**src/rtl/qlog2_pkg.sv**
```systemverilog
// rtl/qlog2_pkg.sv - shared FSM type, default sizes and zero-operand result helper for qlog2_seq
package qlog2_pkg;

  typedef enum logic [1:0] {
    IDLE = 2'd0,
    NORM = 2'd1,
    ITER = 2'd2,
    DONE = 2'd3
  } qlog2_state_e;

  localparam int unsigned QLOG2_W = 32;
  localparam int unsigned QLOG2_F = 16;

  // Most negative w-bit two's-complement value (MSB set, rest zero); valid for w <= 64.
  function automatic logic [63:0] qlog2_err_word(input int unsigned w);
    qlog2_err_word = 64'd1 << (w - 1);
  endfunction

endpackage

```
**src/rtl/qlog2_lod.sv**
```systemverilog
// rtl/qlog2_lod.sv - combinational leading-one detector: MSB index of din plus a zero flag
module qlog2_lod
  import qlog2_pkg::*;
#(
  parameter int unsigned W  = QLOG2_W,
  localparam int unsigned IW = $clog2(W)
) (
  input  logic [W-1:0]  din,
  output logic [IW-1:0] msb_idx,
  output logic          zero
);

  always_comb begin
    msb_idx = '0;
    for (int i = 0; i < W; i++) begin
      if (din[i]) msb_idx = IW'(i);
    end
    zero = (din == '0);
  end

endmodule

```
**src/rtl/qlog2_seq.sv**
```systemverilog
// rtl/qlog2_seq.sv - sequential Q(W-F).F log2 by repeated squaring; QLOG2_ROUND_EN adds a rounding iteration
module qlog2_seq
  import qlog2_pkg::*;
#(
  parameter int unsigned W = QLOG2_W,
  parameter int unsigned F = QLOG2_F
) (
  input  logic         clk,
  input  logic         rst_n,
  input  logic         in_valid,
  output logic         in_ready,
  input  logic [W-1:0] in_data,
  output logic         out_valid,
  input  logic         out_ready,
  output logic [W-1:0] out_data,
  output logic         out_err
);

  localparam int unsigned IW = $clog2(W);
  localparam int unsigned KW = W - F;
  localparam int unsigned SW = 2 * F + 2;
`ifdef QLOG2_ROUND_EN
  localparam int unsigned NI = F + 1;
`else
  localparam int unsigned NI = F;
`endif
  localparam int unsigned CW = $clog2(NI);
  localparam logic [63:0] ERR_FULL = qlog2_err_word(W);

  qlog2_state_e          state_q, state_d;
  logic [W-1:0]          opnd_q, opnd_d;
  logic [F+1:0]          y_q, y_d;
  logic signed [KW-1:0]  k_q, k_d;
  logic [NI-1:0]         frac_q, frac_d;
  logic [CW-1:0]         cnt_q, cnt_d;
  logic                  in_ready_q, in_ready_d;
  logic                  out_valid_q, out_valid_d;
  logic [W-1:0]          out_data_q, out_data_d;
  logic                  out_err_q, out_err_d;

  logic [IW-1:0]         msb_idx;
  logic                  opnd_zero;
  logic [W-1:0]          norm_val;
  logic [SW-1:0]         sq;
  logic [F+1:0]          kept;
  logic                  frac_bit;
  logic [NI-1:0]         frac_nxt;
  logic [F-1:0]          frac_out;
  logic signed [KW-1:0]  k_out;
  logic                  last_iter;
  logic                  unused_bits;
`ifdef QLOG2_ROUND_EN
  logic [F:0]            rnd;
`endif

  qlog2_lod #(.W(W)) u_lod (
    .din     (opnd_q),
    .msb_idx (msb_idx),
    .zero    (opnd_zero)
  );

  always_ff @(posedge clk or negedge rst_n) begin
    if (!rst_n) begin
      state_q     <= IDLE;
      opnd_q      <= '0;
      y_q         <= '0;
      k_q         <= '0;
      frac_q      <= '0;
      cnt_q       <= '0;
      in_ready_q  <= 1'b0;
      out_valid_q <= 1'b0;
      out_data_q  <= '0;
      out_err_q   <= 1'b0;
    end else begin
      state_q     <= state_d;
      opnd_q      <= opnd_d;
      y_q         <= y_d;
      k_q         <= k_d;
      frac_q      <= frac_d;
      cnt_q       <= cnt_d;
      in_ready_q  <= in_ready_d;
      out_valid_q <= out_valid_d;
      out_data_q  <= out_data_d;
      out_err_q   <= out_err_d;
    end
  end

  always_comb begin
    state_d = state_q;
    case (state_q)
      IDLE:    if (in_valid && in_ready_q) state_d = NORM;
      NORM:    state_d = opnd_zero ? DONE : ITER;
      ITER:    if (last_iter) state_d = DONE;
      DONE:    if (out_ready) state_d = IDLE;
      default: state_d = IDLE;
    endcase
  end

  // Handshake flags are registered from the next state so they are low throughout reset.
  always_comb begin
    in_ready_d  = (state_d == IDLE);
    out_valid_d = (state_d == DONE);
  end

  always_comb begin
    last_iter = (cnt_q == CW'(NI - 1));
    if (msb_idx >= IW'(F)) norm_val = opnd_q >> (msb_idx - IW'(F));
    else                   norm_val = opnd_q << (IW'(F) - msb_idx);

    // y < 2.0 so y*y < 4.0 fits in 2F+2 bits; keeping [2F+1:F] truncates back to Q2.F.
    sq       = SW'(y_q) * SW'(y_q);
    kept     = sq[2*F+1:F];
    frac_bit = kept[F+1];
    frac_nxt = {frac_q[NI-2:0], frac_bit};
`ifdef QLOG2_ROUND_EN
    rnd      = {1'b0, frac_nxt[NI-1:1]} + {{F{1'b0}}, frac_nxt[0]};
    frac_out = rnd[F-1:0];
    k_out    = k_q + KW'(rnd[F]);
`else
    frac_out = frac_nxt;
    k_out    = k_q;
`endif

    opnd_d     = opnd_q;
    y_d        = y_q;
    k_d        = k_q;
    frac_d     = frac_q;
    cnt_d      = cnt_q;
    out_data_d = out_data_q;
    out_err_d  = out_err_q;
    case (state_q)
      IDLE: if (in_valid && in_ready_q) opnd_d = in_data;
      NORM: begin
        k_d    = KW'(msb_idx) - KW'(F);
        y_d    = norm_val[F+1:0];
        frac_d = '0;
        cnt_d  = '0;
        if (opnd_zero) begin
          out_err_d  = 1'b1;
          out_data_d = ERR_FULL[W-1:0];
        end
      end
      ITER: begin
        y_d    = frac_bit ? (kept >> 1) : kept;
        frac_d = frac_nxt;
        cnt_d  = cnt_q + CW'(1);
        if (last_iter) begin
          out_err_d  = 1'b0;
          out_data_d = {k_out, frac_out};
        end
      end
      default: ;
    endcase
  end

  assign unused_bits = ^{sq[F-1:0], norm_val[W-1:F+2], frac_q[NI-1]};

  assign in_ready  = in_ready_q;
  assign out_valid = out_valid_q;
  assign out_data  = out_data_q;
  assign out_err   = out_err_q;

endmodule

```
**config.mk**
```make
export PLATFORM = asap7
export DESIGN_NAME = qlog2_seq
export DESIGN_NICKNAME = d
export VERILOG_FILES = /design/src/rtl/qlog2_pkg.sv /design/src/rtl/qlog2_lod.sv /design/src/rtl/qlog2_seq.sv
export SDC_FILE = /design/constraint.sdc
export NUM_CORES = 1
export LEC_CHECK = 0
export ABC_AREA = 1
export BUFFER_PORTS_ARGS = -buffer_cell BUFx2_ASAP7_75t_R
export CORE_MARGIN = 2.5
export CORE_UTILIZATION = 45
export CORNER = TC
export DETAILED_ROUTE_END_ITERATION = 16
export SYNTH_ARGS = -nofsm -noshare
export SYNTH_HDL_FRONTEND = slang
export SYNTH_HIERARCHICAL = 1
export SYNTH_MINIMUM_KEEP_SIZE = 0
export SYNTH_SLANG_ARGS = --single-unit
```
**constraint.sdc**
```tcl
# times in ps, capacitances in fF
create_clock -name clk -period 2230 [get_ports clk]
set_input_delay 334.5 -clock clk [delete_from_list [all_inputs] [get_ports clk]]
set_output_delay 334.5 -clock clk [all_outputs]
set_load 1 [all_outputs]
```
==> flow_metrics.tcl, run 1 <==
set metrics [dict create \
    status "completed" \
    synth_cell_type_count 40 \
    rsz0062_at_grt "false" \
    synth_cells 2067 \
    io_pins 71 \
    fin_cells 2322 \
    synth_area_leaders "DFFASRHQNx1, FAx1, XOR2x2, NOR2x1, AO21x1" \
    relSlewSlack_pct 24.7 \
    tightest_slew_ps 241 \
    synth_top_area_share_pct 16.5 \
    cp-end-kind "register" \
    cp_num_cells 28 \
    async_reset_ff_share_pct 100 \
    io_buffers 70 \
    yosys_warnings 33 \
    areaGrowthSynthToFinish_pct 4.20 \
    cp.buffers_inverters 8 \
    core-area_um2 507 \
    grtUsageTotal_pct 8.56 \
    die_w_um 27.7 \
    avgSynthCellArea_um2 0.112 \
    hold-path-cell-count 1 \
    fmax_ghz 0.812 \
    drt_iter0_drc 321 \
    hold_violations 0 \
    required_ps 2272 \
    hold_buffers 0 \
    cp_top_family "adder cells" \
    max_stage_delay_ps 157 \
    drt-vias-per-instance 7.30 \
    routed_wl_um 5450 \
    crit_path_start_kind "register" \
    nFillCells 2718 \
    antenna_left 0 \
    wl_per_cell_um 2.35 \
    drv_slew 0 \
    drive_above_1_share_pct 21.5 \
    start_util_pct 45.8 \
    cts_setup_buffers 0 \
    path_max_fanout 17 \
    clk_path_buf_depth 2 \
    clock-sinks 101 \
    synthTopCellsByCount "INVx1, NOR2x1, AO21x1" \
    reg2reg_depth 28 \
    cts_buffers 9 \
    grt_start_max_net_pins 66 \
    syn_area_um2 232 \
    ys_seq_elements 101 \
    antenna_cells 0 \
    fin_crit_ps 1232 \
    cts_tree "done" \
    grt_pass1_wl_um 8490 \
    setup_viol 0 \
    critical_path_class "register to register" \
    place_congestion 0.607 \
    arrival_ps 1274 \
    dp_hpwl_um 4390 \
    rows 83 \
    root_buffer "BUFx8" \
    cp_slowest_cell "FAx1" \
    rrSetupSlack_ps 998 \
    synth.largest_area_cell "DFFASRHQNx1" \
    yosysSeqAreaShare_pct 16.5 \
    synth_ff_type "DFFASRHQNx1" \
    placed_cells 2306 \
    hold_path.class "register to register" \
    yosysMostFrequentCell "INVx1" \
    grt_pass1_vias 16100 \
    fp.dieArea_um2 768 \
    vias 17000 \
    grt.overflow.total 0 \
    die_y_um 27.7 \
    final.setup.tns_ps 0 \
    htreeDepth 3 \
    fin_skew_ps 4.39 \
    cts_resized 0 \
    fin_crit_sh_pct 55.3 \
    path_common_cell "INVx1" \
    drc 0 \
    layout.nets 2332 \
    maxCapViolCount 0 \
    clkSlewWorstSetupHoldPaths_ps 20 \
    dr.pass1.iters 5 \
    clk_latency_ps 59 \
]
-- flip-flops by register name (all words and copies together) (netlist names) --
| register | flops |
|---|---|
| opnd_q | 32 |
| cnt_q | 4 |
| out_data | 22 |
| in_ready | 1 |
| frac_q | 15 |
| state_q | 2 |
| y_q | 18 |
| k_out | 5 |
| out_err | 1 |
| out_valid | 1 |
-- layout by cell type (no fill, tap or decap), types with 8 or more instances in the layout --
cell type and n:
BUFx2 69, XNOR2x2 26, AO21x1 230, OA21x2 41, OA211x2 12, OAI21x1 74, AO32x1 51, AND2x2 101
OR3x1 26, XOR2x2 155, NAND2x1 92, AO221x1 8, NOR2x1 271, AOI21x1 83, BUFx3 16, TIEHIx1 101
DFFASRHQNx1 101, FAx1 145, MAJx2 10, BUFx8 11, AO22x1 22, INVx1 413, AND3x1 46
-- path summary, 6_finish.rpt --
kind / from / end
max: y_q[6] / y_q[16]
min: out_data[17] / out_data[17]
max reg2reg: y_q[6] / y_q[16]
min reg2reg: out_data[17] / out_data[17]
max in group asynchronous: rst_n / opnd_q[27]
min in group asynchronous: rst_n / out_data[11]
-- cell type report --
class	instances	area (um2)	area share, %
timing repair buffer	85	6.43	2.66
tap	166	4.84	2.00
clock inverter	5	0.700	0.289
tie	101	4.42	1.83
multi-input combinational	1435	167	69.0
clock buffer	11	1.92	0.796
inverter	418	18.4	7.61
sequential	101	38.3	15.8
-- metal layers --
metal / vias to the layer above / routed length (um) / GRT usage, %
M7: - / 0 / 0
M6: 0 / 0 / 0
M5: 0 / 154 / 1.89
M4: 102 / 489 / 2.03
M3: 928 / 2880 / 18.8
M2: 9671 / 1930 / 18.5
M1: 6257 / - / -
-- logic make-up (layout without fill, tap and decap cells) --
group,Yosys count,count (layout),synth area share [%]
xor gates and xnor gates,183,183,12.7
buffers and inverters,530,519,11.6
and+or+nand+nor,563,563,21.8
AOI/OAI and AO/OA,534,534,24.1
other,1,101,0.0188
adders and majority gates,155,155,13.3
DFF,101,101,16.5
-- per-stage QoR --
stage	setup WS, ps	hold WS [ps]	area, um2	util, %
detailed placement	997	57.2	239	47.2
floorplan	1322	54.8	236	-
global route	942	58.5	242	47.7
global placement	1019	56.3	239	47.2
finish	998	56.5	242	47.7
CTS	1001	56.7	242	47.7
Power of run 1 is not shown: default switching activity piles up to over one toggle a cycle in this logic, so the estimate is an artifact.
==> run 2, diff against run 1 <==
PLACE_DENSITY = 0.66   (was not set)
clock period = 1120 ps   (was 2230 ps; I/O delays follow)
==> flow_metrics.tcl, run 2 (synthesis gave the netlist of run 1 again) <==
set metrics [dict create \
    placed_cells 2329 \
    routed_wl_um 5350 \
    mostFrequentLayoutCells "INVx1, NOR2x1, AO21x1, XOR2x2, FAx1" \
    cp-end-kind "register" \
    rsz0062_at_grt "false" \
    grt_pass1_vias 15900 \
    maxCapViolCount 0 \
    wl_per_cell_um 2.28 \
    status "completed" \
    core-area_um2 507 \
    relSlewSlack_pct 34.8 \
    dr.pass1.iters 4 \
    drv_slew 0 \
    crit_path_start_kind "register" \
    grtUsageTotal_pct 8.34 \
    critical_path_class "register to register" \
    cts_resized 0 \
    max_stage_delay_ps 105 \
    drt_iter0_drc 396 \
    drt-vias-per-instance 7.26 \
    clk_latency_ps 62 \
    vias 17000 \
    top_register "opnd_q" \
    die_w_um 27.7 \
    path_max_fanout 11 \
    drc 0 \
    dp_hpwl_um 4410 \
    final.setup.tns_ps 0 \
    required_ps 1164 \
    io_buffers 70 \
    grt.overflow.total 0 \
    root_buffer "BUFx8" \
    fp.dieArea_um2 768 \
    layout.nets 2355 \
    die_y_um 27.7 \
    areaGrowthSynthToFinish_pct 5.28 \
    setup_viol 0 \
    clkSlewWorstSetupHoldPaths_ps 23 \
    crit_start "y_q[17]" \
    grt_pass1_wl_um 8340 \
    fmax_ghz 0.974 \
    layout_commonest_cell "INVx1" \
    grt_start_max_net_pins 61 \
    place_congestion 0.630 \
    path_cells "INVx1 -> NAND2x1 -> FAx1 -> FAx1 -> INVx1 -> FAx1 -> INVx1 -> FAx1 -> INVx1 -> FAx1 -> INVx1 -> FAx1 -> XOR2x2 -> AO21x1 -> AOI21x1 -> NOR2x1 -> OR3x1 -> INVx1 -> OAI21x1 -> AOI21x1 -> NAND2x1 -> AOI21x1 -> INVx1 -> NAND3x1" \
    fin_skew_ps 5.69 \
    drive_above_1_share_pct 22.3 \
    arrival_ps 1071 \
    antenna_left 0 \
    tightest_slew_ps 209 \
    rows 83 \
    largest_reg_flops 32 \
    htreeDepth 3 \
    dp_slack_ps 101 \
    path_common_cell "INVx1" \
    antenna_cells 0 \
    holdCritStartpoint "out_data[19]" \
    cts_setup_buffers 0 \
    hold_violations 0 \
    clk_path_buf_depth 2 \
    start_util_pct 45.8 \
    r2r-start "y_q[17]" \
    hold_buffers 0 \
    setup_slack_ps 93.0 \
    io_pins 71 \
    fin_crit_sh_pct 91.7 \
    fin_cells 2345 \
    cts_tree "done" \
    cts_buffers 9 \
    clock-sinks 101 \
    hold_path.class "register to register" \
    fin_crit_ps 1027 \
    cp_slowest_cell "FAx1" \
]
[run 2: cell types whose count changed in the layout (fill, tap and decap cells not counted)]
cell        previous run  this run
BUFx3                 16        39
INVx4                  3         2
INVx11                 0         1
BUFx8                 11         9
INVx3                  2         0
CKINVDCx8              0         1
INVx5                  0         2
CKINVDCx10             0         1
[run 2: routing by layer]
metal  wire, um  global-route usage, %  share of wire (%)  up-vias
M1            -                      -                  -     6301
M2         1890                   18.3                 35     9545
M3         2750                   17.9                 51     1050
M4          572                   2.53                 11      127
M5          135                   1.55                2.5        0
M6            0                      0                  0        0
M7            0                      0                  0        -
[run 2: path summary, 6_finish.rpt]
path	end	slack, ps	cells after the start
worst max-delay path	y_q[16]	93	24
worst min-delay path	out_data[19]	56	1
worst max register to register	y_q[16]	93	24
worst min register to register	out_data[19]	56	1
max in group asynchronous	y_q[7]	853	2
min in group asynchronous	out_data[10]	113	1
[run 2: area by class of cell]
class | count | area (um2)
inverter | 418 | 18.4
clock inverter | 7 | 1.53
fill | 2720 | 263
clock buffer | 9 | 1.57
timing repair buffer | 108 | 8.44
multi-input combinational | 1435 | 167
tap | 166 | 4.84
sequential | 101 | 38.3
tie | 101 | 4.42
[run 2: metrics by stage]
stage | area [um2] | hold WS, ps | util (%)
after floorplan | 236 | 54.8 | -
after global placement | 241 | 56.9 | 47.6
after detailed placement | 241 | 57.0 | 47.6
after CTS | 244 | 56.4 | 48.2
after global routing | 244 | 57.8 | 48.2
final | 244 | 56.4 | 48.2
[run 2: worst max-delay path: cells and delay by family (launching register included)]
| family | cells | cell delay, ps |
|---|---|---|
| adder cells (fa/ha/maj) | 6 | 396 |
| buffers and inverters | 7 | 196 |
| AO/OA/AOI/OAI | 5 | 154 |
| AND/OR/NAND/NOR | 5 | 126 |
| flip-flops | 1 | 88 |
| XOR/XNOR | 1 | 45 |
Power of run 2 is left out for the same reason.
==> run 3, diff against run 2 <==
ABC_AREA = not set   (was 1)
==> flow_metrics.tcl, run 3 <==
set metrics [dict create \
    status "completed" \
    synth_ff_type "DFFASRHQNx1" \
    hold_path.class "register to register" \
    grt.m3_usage_pct 17.1 \
    root_buffer "BUFx8" \
    regArea_um2 38.3 \
    async_reset_ff_share_pct 100 \
    crit_path_start_kind "register" \
    critical_path_class "register to register" \
    multi_input_area_um2 167 \
    cp-end-kind "register" \
    avgSynthCellArea_um2 0.116 \
    required_ps 1164 \
    path_max_fanout 16 \
    routed_wl_um 5140 \
    hold_violations 0 \
    drt-vias-per-instance 7.43 \
    post-route-util_pct 48.3 \
    setup_viol 0 \
    cts_setup_buffers 0 \
    place_congestion 0.608 \
    start_util_pct 45.9 \
    antenna_cells 0 \
    cts_buffers 9 \
    top_register "opnd_q" \
    nFillCells 2594 \
    tightest_slew_ps 243 \
    htreeDepth 3 \
    drive_above_1_share_pct 35.6 \
    dp_slack_ps 101 \
    globalRoutem2Util_pct 18.3 \
    fp.dieArea_um2 759 \
    drv_slew 0 \
    largest_reg_flops 32 \
    grtUsageTotal_pct 8.06 \
    layout_commonest_cell "INVx1" \
    synth_top_area_share_pct 16.7 \
    fmax_ghz 0.984 \
    drt_iter0_drc 442 \
    dp_hpwl_um 4200 \
    m4_usage_pct 2.17 \
    layout.nets 2249 \
    relSlewSlack_pct 24.1 \
    mostFrequentLayoutCells "INVx1, NOR2x1, AO21x1, FAx1, XNOR2x2" \
    yosysSeqAreaShare_pct 16.7 \
    syn_area_um2 229 \
    final.setup.tns_ps 0 \
    core-area_um2 499 \
    grt_pass1_vias 15500 \
    io_buffers 70 \
    clkSlewWorstSetupHoldPaths_ps 22 \
    rows 82 \
    yosys_warnings 33 \
    top_usage_layer "M2" \
    fin_crit_ps 1016 \
    dr.pass1.iters 4 \
    clk_latency_ps 60 \
    synthTopCellsByCount "INVx1, NOR2x1, AO21x1" \
    yosysMostFrequentCell "INVx1" \
    die_y_um 27.6 \
    cts_resized 0 \
    synth_area_leaders "DFFASRHQNx1, FAx1, XNOR2x2, NOR2x1, INVx1" \
    arrival_ps 1061 \
    wl_per_cell_um 2.30 \
    fin_skew_ps 4.56 \
    antenna_left 0 \
    die_w_um 27.6 \
    io_pins 71 \
    grt.overflow.total 0 \
    vias 16600 \
    synth_cells 1966 \
    cts_tree "done" \
    hold_buffers 0 \
    synth.largest_area_cell "DFFASRHQNx1" \
    areaGrowthSynthToFinish_pct 5.25 \
    fin_crit_sh_pct 90.7 \
    synth_cell_type_count 46 \
    rsz0062_at_grt "false" \
    setup_slack_ps 104 \
    clk_path_buf_depth 2 \
    drc 0 \
    ys_seq_elements 101 \
    maxCapViolCount 0 \
    clock-sinks 101 \
    grt_start_max_net_pins 56 \
    grt_pass1_wl_um 8100 \
]
## run 3: cell types whose count changed in the layout (fill, tap and decap cells not counted), moves of 48 or more
cell     change
NOR2x1      -95
XOR2x2     -107
AOI21x1     -48
XNOR2x2    +107
INVx1       -65
OA211x2     +53
MAJx2       +66
AO21x1      -81
OR2x2       +87
## run 3: final cells by class
cell class | count | share of cell area [%]
Multi-Input combinational cell | 1403 | 69.3
Sequential cell | 101 | 15.9
Inverter | 350 | 6.38
Timing Repair Buffer | 102 | 3.33
Tap cell | 164 | 1.98
Tie cell | 101 | 1.83
Clock buffer | 9 | 0.653
Clock inverter | 7 | 0.599
## run 3: path summary, 6_finish.rpt
| path | start | to | slack [ps] | cells past startpoint |
|---|---|---|---|---|
| worst max-delay path | y_q[9] | y_q[11] | 104 | 23 |
| worst min-delay path | out_data[4] | out_data[4] | 56 | 1 |
| worst min register to register | out_data[4] | out_data[4] | 56 | 1 |
| max in group asynchronous | rst_n | y_q[12] | 851 | 2 |
| worst max register to register | y_q[9] | y_q[11] | 104 | 23 |
| min in group asynchronous | rst_n | frac_q[6] | 122 | 1 |
## run 3: cell families (layout without fill, tap and decap cells)
family,Yosys count,after routing,share of synthesized area [%]
flops,101,101,16.7
other cells,1,101,0.0191
simple gates,567,567,22.1
compound gates,431,431,20.7
xor+xnor,184,184,12.9
fa+ha+maj,221,221,17.3
buf+inv,461,468,10.3
## run 3: metal layers
layer	wire length, um	up-vias
M3	2640	921
M1	-	6110
M6	0	0
M4	553	81
M7	0	-
M5	94	0
M2	1850	9516
## run 3: critical path, stage by stage (launching register included)
cell and delay (ps):
DFFASRHQNx1 107, BUFx3 56, OR2x2 39, FAx1 93, FAx1 86, INVx1 18, AND2x2 23, FAx1 38
INVx1 20, FAx1 41, INVx1 20, FAx1 82, INVx1 23, NOR2x1 27, OR3x1 35, AND2x2 21
OA211x2 38, OA21x2 19, OA21x2 25, OR5x1 58, AO21x1 31, OA21x2 26, XNOR2x2 31, AO221x1 28
## run 3: per-stage QoR
stage	instance area, um2	cells	hold WS (ps)
floorplan	233	2066	54.8
global placement	238	2221	56.4
detailed placement	238	2221	56.6
CTS	241	2237	56.1
global route	241	2237	56.4
finish	241	2237	55.6
Power of run 3 is left out for the same reason.
